**src/rtl/led_seq_pkg.sv**
```systemverilog
// Shared definitions for the Avalon LED pattern sequencer: register map, modes, FSM states.
package led_seq_pkg;

  // s0 register offsets
  localparam int unsigned REG_CTRL   = 0;
  localparam int unsigned REG_PERIOD = 1;
  localparam int unsigned REG_SEED   = 2;
  localparam int unsigned REG_STATUS = 3;

  // CTRL / STATUS bit positions
  localparam int unsigned CTRL_EN_BIT     = 0;
  localparam int unsigned CTRL_MODE_LSB   = 1;
  localparam int unsigned STATUS_BUSY_BIT = 0;
  localparam int unsigned STATUS_ERR_BIT  = 1;
  localparam int unsigned STATUS_PAT_LSB  = 8;

  typedef enum logic [1:0] {
    MODE_STATIC = 2'd0,
    MODE_BLINK  = 2'd1,
    MODE_WALK   = 2'd2,
    MODE_COUNT  = 2'd3
  } mode_e;

  typedef enum logic [1:0] {
    ST_IDLE = 2'd0,
    ST_WR   = 2'd1,
    ST_RD   = 2'd2
  } state_e;

endpackage

```
**src/rtl/led_seq_prescaler.sv**
```systemverilog
// Step prescaler: counts clock cycles while enabled and flags the last cycle of each period.
module led_seq_prescaler (
  input  logic        clk,
  input  logic        rst_n,
  input  logic        en_i,
  input  logic        clr_i,
  input  logic [31:0] period_i,
  output logic        tick_c_o
);

  logic [31:0] cnt_q, cnt_d;
  logic [31:0] limit;

  // A period of 0 behaves like a period of 1 (tick every cycle)
  assign limit    = (period_i == 32'd0) ? 32'd0 : period_i - 32'd1;
  assign tick_c_o = en_i && (cnt_q == limit);

  // Next count: held at 0 while disabled or cleared, wraps after the tick
  always_comb begin
    cnt_d = cnt_q;
    if (!en_i || clr_i || tick_c_o) begin
      cnt_d = '0;
    end else begin
      cnt_d = cnt_q + 32'd1;
    end
  end

  // Count register
  always_ff @(posedge clk or negedge rst_n) begin
    if (!rst_n) begin
      cnt_q <= '0;
    end else begin
      cnt_q <= cnt_d;
    end
  end

endmodule

```
**src/rtl/avalon_led_sequencer.sv**
```systemverilog
// Avalon-MM LED pattern sequencer: configured through slave s0, pushes each pattern to the
// LED peripheral through master m0. Optional read-back check enabled by LED_SEQ_READBACK_EN.
module avalon_led_sequencer
  import led_seq_pkg::*;
#(
  parameter int unsigned LED_W      = 8,
  parameter int unsigned M_ADDR_W   = 1,
  parameter int unsigned LED_ADDR   = 0,
  parameter int unsigned PERIOD_RST = 50_000_000
) (
  input  logic                clock_clk,
  input  logic                reset_reset_n,
  input  logic [1:0]          avs_s0_address,
  input  logic                avs_s0_read,
  output logic [31:0]         avs_s0_readdata,
  input  logic                avs_s0_write,
  input  logic [31:0]         avs_s0_writedata,
  output logic                avs_s0_waitrequest,
  output logic [M_ADDR_W-1:0] avm_m0_address,
  output logic                avm_m0_write,
  output logic [31:0]         avm_m0_writedata,
  output logic                avm_m0_read,
  input  logic [31:0]         avm_m0_readdata,
  input  logic                avm_m0_waitrequest
);

  logic             en_q, en_d;
  mode_e            mode_q, mode_d;
  logic [31:0]      period_q, period_d;
  logic [LED_W-1:0] seed_q, seed_d;
  logic [LED_W-1:0] pat_q, pat_d;
  logic             phase_q, phase_d;
  logic             pend_q, pend_d;
  state_e           state_q, state_d;
  logic             write_q, write_d;
  logic             read_q, read_d;
  logic [31:0]      wdata_q, wdata_d;
  logic             err_q, err_d;

  logic  wr_ctrl, wr_period, wr_seed, wr_status;
  logic  new_en;
  mode_e new_mode;
  logic  seed_load, tick, start_wr;
  logic  unused_ok;

  assign wr_ctrl   = avs_s0_write && (avs_s0_address == 2'(REG_CTRL));
  assign wr_period = avs_s0_write && (avs_s0_address == 2'(REG_PERIOD));
  assign wr_seed   = avs_s0_write && (avs_s0_address == 2'(REG_SEED));
  assign wr_status = avs_s0_write && (avs_s0_address == 2'(REG_STATUS));
  assign new_en    = avs_s0_writedata[CTRL_EN_BIT];
  assign new_mode  = mode_e'(avs_s0_writedata[CTRL_MODE_LSB +: 2]);

  assign avs_s0_waitrequest = 1'b0;
  assign avm_m0_address     = M_ADDR_W'(LED_ADDR);
  assign avm_m0_write       = write_q;
  assign avm_m0_read        = read_q;
  assign avm_m0_writedata   = wdata_q;
  assign unused_ok          = ^{avs_s0_read, avm_m0_readdata};

  led_seq_prescaler u_prescaler (
    .clk      (clock_clk),
    .rst_n    (reset_reset_n),
    .en_i     (en_q),
    .clr_i    (wr_period),
    .period_i (period_q),
    .tick_c_o (tick)
  );

  // Config read mux; data is valid in the same cycle as the read
  always_comb begin
    avs_s0_readdata = '0;
    case (avs_s0_address)
      2'(REG_CTRL): begin
        avs_s0_readdata[CTRL_EN_BIT]        = en_q;
        avs_s0_readdata[CTRL_MODE_LSB +: 2] = mode_q;
      end
      2'(REG_PERIOD): avs_s0_readdata = period_q;
      2'(REG_SEED):   avs_s0_readdata = 32'(seed_q);
      default: begin
        avs_s0_readdata[STATUS_BUSY_BIT]     = (state_q != ST_IDLE);
        avs_s0_readdata[STATUS_ERR_BIT]      = err_q;
        avs_s0_readdata[STATUS_PAT_LSB +: 8] = 8'(pat_q);
      end
    endcase
  end

  // Config registers, pattern stepping, pending flag and master FSM next state
  always_comb begin
    en_d     = wr_ctrl ? new_en : en_q;
    mode_d   = wr_ctrl ? new_mode : mode_q;
    period_d = wr_period ? avs_s0_writedata : period_q;
    seed_d   = wr_seed ? avs_s0_writedata[LED_W-1:0] : seed_q;
    pat_d    = pat_q;
    phase_d  = phase_q;
    pend_d   = pend_q;
    state_d  = state_q;
    write_d  = write_q;
    read_d   = read_q;
    wdata_d  = wdata_q;
    err_d    = err_q;

    seed_load = (wr_ctrl && new_en && (!en_q || (new_mode != mode_q))) ||
                (wr_seed && en_q);
    start_wr  = (state_q == ST_IDLE) && pend_q && en_q;

    // Seed load wins over a coincident tick; the tick step uses the pre-write mode
    if (seed_load) begin
      pat_d   = seed_d;
      phase_d = 1'b1;
    end else if (tick) begin
      case (mode_q)
        MODE_STATIC: pat_d = seed_q;
        MODE_BLINK: begin
          pat_d   = phase_q ? '0 : seed_q;
          phase_d = ~phase_q;
        end
        MODE_WALK:  pat_d = {pat_q[LED_W-2:0], pat_q[LED_W-1]};
        default:    pat_d = pat_q + LED_W'(1);
      endcase
    end

    if (wr_status && avs_s0_writedata[STATUS_ERR_BIT]) begin
      err_d = 1'b0;
    end

    case (state_q)
      ST_IDLE: begin
        if (start_wr) begin
          state_d = ST_WR;
          write_d = 1'b1;
          wdata_d = 32'(pat_q);
        end
      end
      ST_WR: begin
        if (!avm_m0_waitrequest) begin
          write_d = 1'b0;
`ifdef LED_SEQ_READBACK_EN
          state_d = ST_RD;
          read_d  = 1'b1;
`else
          state_d = ST_IDLE;
`endif
        end
      end
      ST_RD: begin
`ifdef LED_SEQ_READBACK_EN
        if (!avm_m0_waitrequest) begin
          read_d  = 1'b0;
          state_d = ST_IDLE;
          if (avm_m0_readdata[LED_W-1:0] != wdata_q[LED_W-1:0]) begin
            err_d = 1'b1;
          end
        end
`else
        state_d = ST_IDLE;
`endif
      end
      default: state_d = ST_IDLE;
    endcase

    // One-deep pending: a new step during entry re-arms it; disabling drops it
    if (start_wr) begin
      pend_d = 1'b0;
    end
    if (seed_load || tick) begin
      pend_d = 1'b1;
    end
    if (!en_d) begin
      pend_d = 1'b0;
    end
  end

  // State registers
  always_ff @(posedge clock_clk or negedge reset_reset_n) begin
    if (!reset_reset_n) begin
      en_q     <= 1'b0;
      mode_q   <= MODE_STATIC;
      period_q <= 32'(PERIOD_RST);
      seed_q   <= '0;
      pat_q    <= '0;
      phase_q  <= 1'b0;
      pend_q   <= 1'b0;
      state_q  <= ST_IDLE;
      write_q  <= 1'b0;
      read_q   <= 1'b0;
      wdata_q  <= '0;
      err_q    <= 1'b0;
    end else begin
      en_q     <= en_d;
      mode_q   <= mode_d;
      period_q <= period_d;
      seed_q   <= seed_d;
      pat_q    <= pat_d;
      phase_q  <= phase_d;
      pend_q   <= pend_d;
      state_q  <= state_d;
      write_q  <= write_d;
      read_q   <= read_d;
      wdata_q  <= wdata_d;
      err_q    <= err_d;
    end
  end

endmodule

```
**config.mk**
```make
export PLATFORM = ihp-sg13g2
export DESIGN_NAME = avalon_led_sequencer
export DESIGN_NICKNAME = d
export VERILOG_FILES = /design/src/rtl/led_seq_pkg.sv /design/src/rtl/led_seq_prescaler.sv /design/src/rtl/avalon_led_sequencer.sv
export SDC_FILE = /design/constraint.sdc
export NUM_CORES = 1
export LEC_CHECK = 0
export BUFFER_PORTS_ARGS = -buffer_cell sg13g2_buf_4
export CAP_MARGIN = 15
export CORE_UTILIZATION = 55
export CTS_CLUSTER_DIAMETER = 50
export DETAILED_ROUTE_END_ITERATION = 7
export GPL_ROUTABILITY_DRIVEN = 0
export PLACE_DENSITY = 0.77
export SYNTH_ARGS = -nofsm -noshare
export SYNTH_HDL_FRONTEND = slang
export SYNTH_SLANG_ARGS = --single-unit
```
**constraint.sdc**
```tcl
create_clock -name clock_clk -period 2.49 [get_ports clock_clk]
set_input_delay 0.498 -clock clock_clk [delete_from_list [all_inputs] [get_ports clock_clk]]
set_output_delay 0.498 -clock clock_clk [all_outputs]
set_load 0.03 [all_outputs]
```
# Word-level counts from Yosys, hierarchy flattened

Cells that the tools add are included.
W data, S select, Z words.

$add $sub $neg: 3
Multipliers: 0
Div/mod/pow operators: 0
Order comparisons: 0
Equal/unequal tests: 10
Shift-type cells: 0
Mux-type cells: 25
Bitwise operators: 1
Reduce and logical (&&, ||, !) cells: 28

Operators with widths:

| operator                | count |
|---|---|
| $mux W32                | 2 |
| $add A32 B1 Y32 const B | 1 |
| $eq A32 B32 Y1          | 1 |
| $logic_not A32 Y1       | 1 |
| $mux W8                 | 4 |
| $sub A32 B1 Y32 const B | 1 |
| $pmux W8 S3             | 1 |
| $mux W16                | 1 |
| $pmux W8 S2             | 1 |
| $pmux W5 S2             | 1 |
| $logic_and A1 B1 Y1     | 9 |
| $mux W1                 | 9 |
| $add A8 B1 Y8 const B   | 1 |
| $reduce_bool A2 Y1      | 4 |
| $eq A2 B1 Y1 const B    | 3 |
| $logic_not A2 Y1        | 3 |
| $pmux W2 S3             | 1 |
| $reduce_and A2 Y1       | 3 |
| $logic_or A1 B1 Y1      | 5 |
| $eq A2 B2 Y1 const B    | 2 |
| $mux W2                 | 2 |
| $ne A2 B2 Y1 const B    | 2 |
| $pmux W2 S2             | 1 |
| $ne A3 B1 Y1 const B    | 1 |
| other kinds (7)         | 7 |

Flip-flop bits (word level): 96
Latch bits: 0
Memory bits (writable): 0
ROM bits: 0
Input port bits: 71
Output and inout port bits: 68
Memories kept: 0

# Longest topological paths before layout

Gate-level depths: netlist (run 1).

Word-level depth: 8
Gate-level depth with buffers: 17
Depth with buffers taken out: 10

# By module

A second synthesis (run 1) with hierarchy kept.

Cell total of the unflattened synthesis: 812
Area, all modules: 12451.7 µm²

By module, submodules not included:

| module               | times used | cells an instance | area each (µm²) |
|---|---|---|---|
| led_seq_prescaler    | 1          | 462               | 6395.6 |
| avalon_led_sequencer | 1          | 350               | 6056.1 |

# Worst setup path after synthesis (run 1)

No wires, ideal clock.

Path kind: flip-flop to flip-flop
From: register period_q[1]
To: register u_prescaler.cnt_q[18]
Setup time: 0.120 ns
Data arrival time: 2.083 ns
Required time: 2.370 ns
Path slack: 0.287 ns
Cell stages (with the launch flop): 15
Path buffers: 4
Clock period less this slack: 2.203 ns
Cells stage by stage: dfrbpq_1 > buf_16 > or4_2 > nor2_1 > nand4_1 > nor4_1 > mux2_1 > nor4_1 > nand4_1 > or4_1 > buf_8 > nand3_1 > buf_8 > buf_16 > nor2_2

Longest elaborated chain between the ends: 6

Ends and longest elaborated chain:

| element                                                     | RTL line                    | RTL |
|---|---|---|
| start, declared                                             | avalon_led_sequencer.sv:29  | `logic [31:0] period_q, period_d;` |
| start signal, assigned                                      | avalon_led_sequencer.sv:178 | `period_q <= 32'(PERIOD_RST);` |
| start signal, assigned                                      | avalon_led_sequencer.sv:191 | `period_q <= period_d;` |
| $sub A32 B1 Y32 / $logic_not A32 Y1 (equally long branches) | led_seq_prescaler.sv:15     | `assign limit = (period_i == 32'd0) ? 32'd0 : period_i - 32'd1;` |
| $mux W32 *                                                  | led_seq_prescaler.sv:15     |  |
| $eq A32 B32 Y1 *                                            | led_seq_prescaler.sv:16     | `assign tick_c_o = en_i && (cnt_q == limit);` |
| $logic_and A1 B1 Y1 *                                       | led_seq_prescaler.sv:16     |  |
| $logic_or A1 B1 Y1 *                                        | led_seq_prescaler.sv:21     | `if (!en_i \|\| clr_i \|\| tick_c_o) begin` |
| $mux W32 *                                                  | led_seq_prescaler.sv:21     |  |
| via u_prescaler.cnt_d[18]                                   | led_seq_prescaler.sv:11     | `logic [31:0] cnt_q, cnt_d;` |
| end signal, assigned                                        | led_seq_prescaler.sv:33     | `cnt_q <= cnt_d;` |
| end, declared                                               | led_seq_prescaler.sv:11     |  |

Mark *: on every way through the listed nets, which the timed path passes. The rest lies on a longest branch.
A chain may end at the register's enable or synchronous reset.

# Worst setup path in the final report (run 1)

From: register period_q[0]
To: register phase_q

Longest elaborated chain between the ends: 6

Ends and longest elaborated chain:

| element                                                     | RTL line                    | RTL |
|---|---|---|
| $sub A32 B1 Y32 / $logic_not A32 Y1 (equally long branches) | led_seq_prescaler.sv:15     |  |
| $mux W32 *                                                  | led_seq_prescaler.sv:15     |  |
| $eq A32 B32 Y1 *                                            | led_seq_prescaler.sv:16     |  |
| $logic_and A1 B1 Y1 *                                       | led_seq_prescaler.sv:16     |  |
| $reduce_bool A2 Y1 (no source line) *                       | n/a                         |  |
| $reduce_and A2 Y1 (no source line) *                        | n/a                         |  |
| end signal, assigned                                        | avalon_led_sequencer.sv:194 | `phase_q <= phase_d;` |
| end, declared                                               | avalon_led_sequencer.sv:32  | `logic phase_q, phase_d;` |

Mark *: on every way between the ends. The rest lies on a longest branch, timed or not.

==> results of run 1 <==
[worst reg2reg max path: stages, from the launching register on]
cell,delay (ps)
dfrbpq_1,190
or4_2,280
nor2_1,100
nand4_1,240
nor4_2,210
mux2_1,210
nor4_1,170
nand4_1,170
or4_1,280
buf_2,150
nor3_2,90
mux2_1,170
[flip-flops by register name (all words and copies together) (netlist names)]
signal             cells
period_q              32
u_prescaler.cnt_q     32
avm_m0_writedata       8
pat_q                  8
seed_q                 8
mode_q                 2
avm_m0_write           1
en_q                   1
pend_q                 1
phase_q                1
[what timing repair did]
item	in CTS	in global routing
resized for setup	0	10
setup buffers	0	10
endpoints found under the setup margin	0	42
hold buffers	0	0
[power breakdown]
group	internal, mW	switching (mW)
logic	0.475	0.571
registers	2.33	0.179
clock network	0.964	0.450
[worst max-delay path by stage]
stage,start,endpoint,slack [ps],cells past startpoint
6_report,period_q[0],phase_q,110,11
5_1_grt,period_q[0],pat_q[5],-30,12
4_1_cts,period_q[11],pat_q[5],4,13
3_5_place_dp,period_q[11],pat_q[5],60,13
3_3_place_gp,period_q[11],pat_q[5],90,13
2_1_floorplan,period_q[1],u_prescaler.cnt_q[18],290,14
[cells in the mapped netlist]
cell       n
nor2_2    32
nor4_1    14
nand2b_1  14
or4_1      6
nor4_2     5
buf_16     5
nor2b_1   23
nand3_1   29
buf_1     73
nand4_1   21
nor3_2     2
nor2_1    40
nand2_2    1
buf_4      8
buf_8      6
mux2_2     1
xnor2_1   42
nor3_1    20
mux2_1    48
and2_1    27
or3_1      8
tielo      1
a221oi_1   3
or3_2      7
a21o_1     4
nand3b_1  16
mux4_1     1
nand2_1   70
xor2_1    17
inv_1     28
buf_2     15
dfrbpq_1  94
a21oi_1   25
o21ai_1   50
or2_1     10
or4_2      3
and4_1     4
and3_1     5
a22oi_1   19
[kinds of logic (layout without fill, tap and decap cells)]
kind of cell	count (synthesis)	count (layout)	synth area share, %
and+or+nand+nor	357	357	28.5
buffers and inverters	135	222	10.7
AOI/OAI and AO/OA	101	101	8.08
DFF	94	94	37.9
xor gates and xnor gates	59	59	7.05
muxes	50	50	7.65
other	1	27	0.0598
[metrics by stage]
stage               power (mW)  TNS, ps  cells  setup WS [ps]
floorplan                 3.23        0    823            287
global placement          3.51        0    881           89.4
detailed placement        3.55        0    881           61.9
CTS                       4.97        0    900           3.66
global route              5.17    -78.6    910          -32.0
finish                    4.97        0    910            114
[final cells by class]
cell class / instances / area (µm²)
fill: 1051 / 7370
inverter: 28 / 152
multi-input combinational: 567 / 6280
clock buffer: 17 / 749
clock inverter: 2 / 10.9
sequential: 94 / 4600
timing repair buffer: 175 / 1940
tie: 27 / 196
[metal layers]
metal	GRT usage [%]	part of all wire, %
Metal2	26.8	50
Metal3	16.1	43
Metal4	0.186	6.4
Metal5	0	0.065
==> run_results.csv, run 1 <==
group,metric,value,unit
worst_setup_path,rr_worst_depth,11,
pwr,p_per_area,357,nW/µm²
timing,fin_crit_sh,95.4,%
worst_setup_path,path_buf_inv,1,
detailed_routing,postRouteWirelength,26200,µm
timing,finalSetupViolations,0,
synthesis,yosys_warnings,1,
outcome,violations,"max-fanout violations",
clock_tree,numCtsBuffers,17,
worst_setup_path,reg2reg_to,"phase_q",
run,drv_cap,0,
place,numPortBuffers,78,
layout,antenna_cells,0,
place,place_hpwl,20800,µm
worst_hold_path,hold_path_class,"register to register",
synthesis,yosysTopAreaCell,"dfrbpq_1",
detailed_routing,routedLengthmetal2,13200,µm
detailed_routing,route.detailed.drc,0,
layout,final_cell_mix,"dfrbpq_1 (94), buf_1 (82), buf_4 (79)",
die,initial_core_util,57.0,%
synthesis,avgSynthCellArea,15.2,µm²
die,nWellTaps,0,
layout,fin_area,13900,µm²
synthesis,ys_ff_latch,94,
clock_tree,cts_max_level,4,
global_routing,grt_max_degree,17,
die,fp.dieH,184,µm
worst_setup_path,path_max_fanout,6,
place,place_area,13000,µm²
timing,maxSlewHeadroom,84.4,%
timing,skew,6.77,ps
clock_tree,path_clk_slew,30,ps
synthesis,synth_area_leaders,"dfrbpq_1 (38%), mux2_1 (7.2%), xnor2_1 (5.0%)",
synthesis,synth_top_area_share,37.9,%
worst_hold_path,min_from,"pend_q",
timing,final.min_clock_period,2380,ps
worst_setup_path,r2r_slack,110,ps
layout,final_common_cell,"dfrbpq_1",
detailed_routing,wl_metal4,1690,µm
synthesis,syn_inst,797,
timing,clock.fmax,421,MHz
detailed_routing,drtIter0Drc,396,
worst_hold_path,hold-path-endpoint,"avm_m0_write",
die,die_w,184,µm
detailed_routing,vias,6030,
synthesis,syn_area,12100,µm²
worst_setup_path,start_kind,"register",
worst_setup_path,cpMaxStageDelayCell,"or4_2",
detailed_routing,ant_nets,0,
clock_tree,cts_tree,"built",
synthesis,yosysSeqAreaShare,37.9,%
clock_tree,worstSkewPairLatency,300,ps
die,io_pins,139,
worst_setup_path,worstPathArrival,2560,ps
layout,area_growth,14.7,%
worst_setup_path,endpoint_kind,"register",
pwr,ir_drop,5.02,mV
synthesis,synthDistinctLibCells,39,
layout,utilization,65.4,%
detailed_routing,firstDrtPassIters,5,
die,die_area,33700,µm²
worst_setup_path,cp.required,2670,ps
timing,finalHoldViolations,0,
global_routing,grt.total_usage,10.5,%
clock_tree,cts_root_buf,"buf_8",
timing,hold_slack,318,ps
global_routing,grt-ovfl-total,0,
timing,drv_fanout,1,
timing,worst_pin_slew,392,ps
worst_setup_path,crit_type,"register to register",
detailed_routing,route.metal3.wl,11300,µm
global_routing,grt_pass1_vias,5890,
detailed_routing,avgRoutedWirePerCell,28.7,µm
die,core,21300,µm²
detailed_routing,viasPerCell,6.63,
layout,drive_above_1_share,18.4,%
layout,final_nets,981,
clock_tree,clk_path_buf_depth,2,
worst_setup_path,r2r_start,"period_q[0]",
worst_setup_path,max_stage_delay,280,ps
worst_setup_path,crit_family,"simple AND/OR/NAND/NOR gates",
outcome,outcome,"complete, but fails checks",
global_routing,grt_antenna_before_repair,0,
die,rows,38,
worst_setup_path,path_cells,"or4_2 -> nor2_1 -> nand4_1 -> nor4_2 -> mux2_1 -> nor4_1 -> nand4_1 -> or4_1 -> buf_2 -> nor3_2 -> mux2_1",
pwr,leakagePower,554,nW
global_routing,grt_pass1_wl,40600,µm
clock_tree,cts.sinks,94,
worst_hold_path,min_delay_path_depth,2,
timing,slew_viol_final,0,
(Power assumes the default switching activity.)
==> run 2: changes to the inputs <==
--- a/config.mk
+++ b/config.mk
@@ -11,7 +11,7 @@
 export CTS_CLUSTER_DIAMETER = 50
 export DETAILED_ROUTE_END_ITERATION = 7
 export GPL_ROUTABILITY_DRIVEN = 0
-export PLACE_DENSITY = 0.77
+export PLACE_DENSITY = 0.84
 export SYNTH_ARGS = -nofsm -noshare
 export SYNTH_HDL_FRONTEND = slang
 export SYNTH_SLANG_ARGS = --single-unit
==> constraint.sdc (replaced) <==
create_clock -name clock_clk -period 2.9 [get_ports clock_clk]
set_input_delay 0.58 -clock clock_clk [delete_from_list [all_inputs] [get_ports clock_clk]]
set_output_delay 0.58 -clock clock_clk [all_outputs]
set_load 0.03 [all_outputs]
==> run 2 against run 1 <==
Net effect:
- sequential cell count is the same
- the run still ends with max-fanout violations unresolved
- via count shrank 5.4%
- global-route usage decreased by 0.71 points
- wire length fell by 7.5%
- utilization down 1.8 points
- critical path depth increased by 1
- sequential power fell by 14%
- clock skew up 2.2 ps
- final area fell by 2.8%
- non-clock buffer count is 33 lower
- setup slack better by 82 ps
- first-iteration DRC count increased by 5.1%
==> run_results.csv, run 2 (same netlist as run 1, synthesis figures left out) <==
group,metric,value,unit
global_routing,grt_antenna_before_repair,0,
pwr,ir_drop,3.17,mV
layout,final_cell_mix,"dfrbpq_1 (94), buf_4 (78), nand2_1 (70)",
clock_tree,clk_path_buf_depth,2,
outcome,outcome,"complete, but fails checks",
outcome,violations,"max-fanout violations",
worst_hold_path,hold-path-endpoint,"avm_m0_writedata[0]",
worst_setup_path,r2r_slack,200,ps
worst_setup_path,endpoint_kind,"register",
layout,final_cells,877,
layout,area_growth,11.5,%
timing,setup_tns,0,ps
clock_tree,hold_buffers,0,
layout,utilization,63.6,%
die,io_pins,139,
layout,final_nets,948,
run,drv_cap,0,
layout,reg_top3,"period_q: 32 flops, u_prescaler.cnt_q: 32 flops",
clock_tree,cts.sinks,94,
place,place_area,12800,µm²
clock_tree,cts_resized,0,
worst_setup_path,r2r_start,"period_q[1]",
place,numPortBuffers,78,
detailed_routing,viasPerCell,6.50,
detailed_routing,postRouteWirelength,24200,µm
timing,drv_fanout,1,
place,dpl.cell_count,858,
clock_tree,cts_root_buf,"buf_8",
die,rows,38,
detailed_routing,route.detailed.drc,0,
global_routing,grt-ovfl-total,0,
worst_hold_path,min_from,"avm_m0_writedata[0]",
pwr,p_per_area,310,nW/µm²
timing,maxSlewHeadroom,86.6,%
layout,fin_area,13500,µm²
die,die_area,33700,µm²
die,core,21300,µm²
timing,finalHoldViolations,0,
worst_hold_path,min_delay_path_depth,1,
worst_setup_path,reg2reg_to,"phase_q",
clock_tree,worstSkewPairLatency,300,ps
clock_tree,numCtsBuffers,17,
timing,final.min_clock_period,2700,ps
timing,rsz0062_at_grt,"false",
clock_tree,cts_setup_buffers,0,
timing,slew_viol_final,0,
layout,antenna_cells,0,
detailed_routing,vias,5702,
global_routing,grt_pass1_wl,38000,µm
pwr,leakagePower,572,nW
die,die_w,184,µm
detailed_routing,ant_nets,0,
worst_setup_path,start_kind,"register",
die,initial_core_util,57.0,%
die,fp.dieH,184,µm
worst_setup_path,cp.required,3080,ps
clock_tree,cts_tree,"built",
timing,skew,8.93,ps
worst_hold_path,hold_path_class,"register to register",
layout,final_common_cell,"dfrbpq_1",
clock_tree,cts_max_level,4,
global_routing,grt.total_usage,9.78,%
detailed_routing,drtIter0Drc,416,
die,nWellTaps,0,
timing,fin_crit_sh,93.2,%
detailed_routing,avgRoutedWirePerCell,27.6,µm
timing,worst_pin_slew,337,ps
worst_setup_path,worstPathArrival,2890,ps
detailed_routing,firstDrtPassIters,5,
worst_setup_path,crit_type,"register to register",
timing,finalSetupViolations,0,
place,place_hpwl,19000,µm
timing,clock.fmax,370,MHz
layout,drive_above_1_share,17.0,%
worst_setup_path,path_max_fanout,8,
global_routing,grt_max_degree,17,
worst_setup_path,rr_worst_depth,12,
global_routing,grt_pass1_vias,5637,
clock_tree,path_clk_slew,30,ps
run 2: layout make-up:
type                            instances  area, µm²
Fill cell                            1091       7760
Multi-Input combinational cell        567       6230
Sequential cell                        94       4600
Timing Repair Buffer                  142       1600
Clock buffer                           17        749
Tie cell                               27        196
Inverter                               28        152
Clock inverter                          2       10.9
run 2: worst max-delay path by stage:
stage,endpoint,slack (ps),cells after the start,from
2_1_floorplan,u_prescaler.cnt_q[18],700,14,period_q[1]
3_3_place_gp,phase_q,270,12,period_q[1]
3_5_place_dp,phase_q,230,12,period_q[1]
4_1_cts,phase_q,230,12,period_q[1]
5_1_grt,phase_q,50,12,period_q[1]
6_report,phase_q,200,12,period_q[1]
run 2: metrics by stage:
step	setup WS (ps)	hold slack [ps]	total power, mW
after floorplan	697	291	2.77
after global placement	268	298	2.97
after detailed placement	225	315	2.98
after CTS	233	322	4.21
after global routing	52.7	329	4.35
final	196	317	4.19
run 2: worst max-delay path, cell delays in order (launching register included):
cell and delay, ps:
dfrbpq_1 250, or4_2 300, nor2_1 150, nand4_1 240, nor4_1 280, mux2_1 230
nor4_1 160, nand4_1 160, or4_1 250, buf_1 140, buf_1 170, nor3_2 100
mux2_1 170
run 2: report_power, final:
part	internal, mW	switching [mW]	total (mW)
registers	2.00	0.159	2.16
logic	0.375	0.446	0.821
clock network	0.827	0.386	1.21
total	3.20	0.990	4.19
run 2: per-layer routing:
metal	global-route usage [%]	wire [µm]	vias up
Metal4	0	1160	2
Metal3	15.3	10700	174
Metal5	0	2	-
Metal2	24.8	12400	2647
Metal1	-	-	2879
==> run 3: changes to the inputs <==
--- a/config.mk
+++ b/config.mk
@@ -7,11 +7,11 @@
 export LEC_CHECK = 0
 export BUFFER_PORTS_ARGS = -buffer_cell sg13g2_buf_4
 export CAP_MARGIN = 15
-export CORE_UTILIZATION = 55
+export CORE_UTILIZATION = 57
 export CTS_CLUSTER_DIAMETER = 50
 export DETAILED_ROUTE_END_ITERATION = 7
 export GPL_ROUTABILITY_DRIVEN = 0
-export PLACE_DENSITY = 0.84
+export PLACE_DENSITY = 0.86
 export SYNTH_ARGS = -nofsm -noshare
 export SYNTH_HDL_FRONTEND = slang
 export SYNTH_SLANG_ARGS = --single-unit
==> run 3 against run 2 <==
Net effect:
- the run still ends with max-fanout violations unresolved
- critical path depth unchanged
- power is 0.41% higher
- via count barely moved
- sequential share of layout area up 0.082 points
- maximum frequency is 0.29% higher
- count of clock-buffer cells in the layout did not move
==> run_results.csv, run 3 (same netlist as run 1, synthesis figures left out) <==
group,metric,value,unit
global_routing,grt_max_degree,17,
detailed_routing,avgRoutedWirePerCell,28.4,µm
global_routing,grt-ovfl-total,0,
die,die_w,181,µm
place,post-place-ws,198,ps
layout,final_cell_mix,"dfrbpq_1 (94), buf_4 (78), nand2_1 (70)",
detailed_routing,firstDrtPassIters,5,
timing,fin_ws,204,ps
timing,worst_pin_slew,369,ps
worst_setup_path,crit_type,"register to register",
layout,reg_top3,"period_q: 32 flops, u_prescaler.cnt_q: 32 flops",
worst_hold_path,hold_path_class,"register to register",
detailed_routing,postRouteWirelength,24700,µm
clock_tree,clk_path_buf_depth,2,
clock_tree,worstSkewPairLatency,300,ps
die,nWellTaps,0,
detailed_routing,route.detailed.drc,0,
timing,fin_crit_sh,93.0,%
detailed_routing,drtIter0Drc,380,
detailed_routing,ant_nets,0,
clock_tree,cts_root_buf,"buf_8",
detailed_routing,viasPerCell,6.56,
worst_setup_path,worstPathArrival,2870,ps
global_routing,grt_pass1_wl,38500,µm
timing,skew,10.1,ps
layout,area_growth,11.3,%
run,drv_cap,0,
clock_tree,numCtsBuffers,17,
timing,final.min_clock_period,2700,ps
layout,drive_above_1_share,17.3,%
clock_tree,hold_buffers,0,
global_routing,grt.total_usage,10.2,%
clock_tree,cts.sinks,94,
timing,rsz0062_at_grt,"false",
clock_tree,path_clk_slew,30,ps
die,die_area,32700,µm²
die,rows,38,
place,numPortBuffers,78,
global_routing,grt_antenna_before_repair,0,
worst_setup_path,endpoint_kind,"register",
detailed_routing,vias,5704,
clock_tree,cts_setup_buffers,0,
worst_setup_path,path_max_fanout,8,
layout,antenna_cells,0,
clock_tree,cts_max_level,4,
outcome,outcome,"complete, but fails checks",
timing,slew_viol_final,0,
outcome,violations,"max-fanout violations",
pwr,ir_drop,8.29,mV
global_routing,grt_pass1_vias,5612,
layout,fill_cells,1014,
layout,final_nets,940,
clock_tree,cts_tree,"built",
place,place_hpwl,19300,µm
timing,finalSetupViolations,0,
pwr,leakagePower,555,nW
timing,finalHoldViolations,0,
timing,maxSlewHeadroom,85.3,%
pwr,p_per_area,312,nW/µm²
die,core,20900,µm²
timing,drv_fanout,1,
die,io_pins,139,
die,fp.dieH,181,µm
timing,clock.fmax,371,MHz
layout,final_common_cell,"dfrbpq_1",
worst_setup_path,cp.required,3070,ps
timing,setup_tns,0,ps
worst_setup_path,start_kind,"register",
clock_tree,cts_resized,0,
die,initial_core_util,58.1,%
## run 3: changes by cell type in the layout (fill, tap and decap cells not counted), sizes merged
cell  previous run  this run
buf            159       151
## run 3: stage by stage
stage / hold WS (ps) / cell area, µm² / cells / power [mW] / util [%]
final: 318 / 13500 / 869 / 4.21 / 64.7
after detailed placement: 314 / 12700 / 850 / 2.99 / 61.0
after global placement: 312 / 12700 / 850 / 2.98 / 61.0
after CTS: 322 / 13500 / 869 / 4.22 / 64.6
after floorplan: 291 / 12300 / 823 / 2.77 / -
after global routing: 330 / 13500 / 869 / 4.37 / 64.7
## run 3: report_power, final
group	total (mW)	internal, mW	switching [mW]
Sequential	2.18	2.00	0.179
Clock	1.22	0.828	0.397
Combinational	0.807	0.374	0.432
## run 3: critical path, cell delays in order (launching register included)
cell and delay (ps):
dfrbpq_1 240, nor4_2 220, nand3_1 330, nor3_2 340
a22oi_1 190, xor2_1 130, nor4_1 190, o21ai_1 80
or4_1 320, nand3_1 130, buf_8 120, buf_1 190
nor2_2 70
## run 3: final timing paths
kind | start | end | slack [ps] | cells after the start
max | period_q[1] | u_prescaler.cnt_q[2] | 200 | 12
min | avm_m0_writedata[6] | avm_m0_writedata[6] | 320 | 1
max reg2reg | period_q[1] | u_prescaler.cnt_q[2] | 200 | 12
min reg2reg | avm_m0_writedata[6] | avm_m0_writedata[6] | 320 | 1
max in group asynchronous | reset_reset_n | u_prescaler.cnt_q[31] | 1710 | 4
min in group asynchronous | reset_reset_n | seed_q[7] | 660 | 2
## run 3: layout make-up
| class | count | area (µm²) | share of cell area (%) |
|---|---|---|---|
| multi-input combinational | 567 | 6240 | 46.2 |
| sequential | 94 | 4600 | 34.1 |
| timing repair buffer | 134 | 1560 | 11.5 |
| clock buffer | 17 | 749 | 5.55 |
| tie | 27 | 196 | 1.45 |
| inverter | 28 | 152 | 1.13 |
| clock inverter | 2 | 10.9 | 0.0806 |
## run 3: layer usage
metal / track usage, % / wire length [µm] / vias up
Metal1: - / - / 2864
Metal2: 26.1 / 12200 / 2562
Metal3: 15.4 / 10700 / 272
Metal4: 0.451 / 1720 / 6
Metal5: 0 / 32 / -
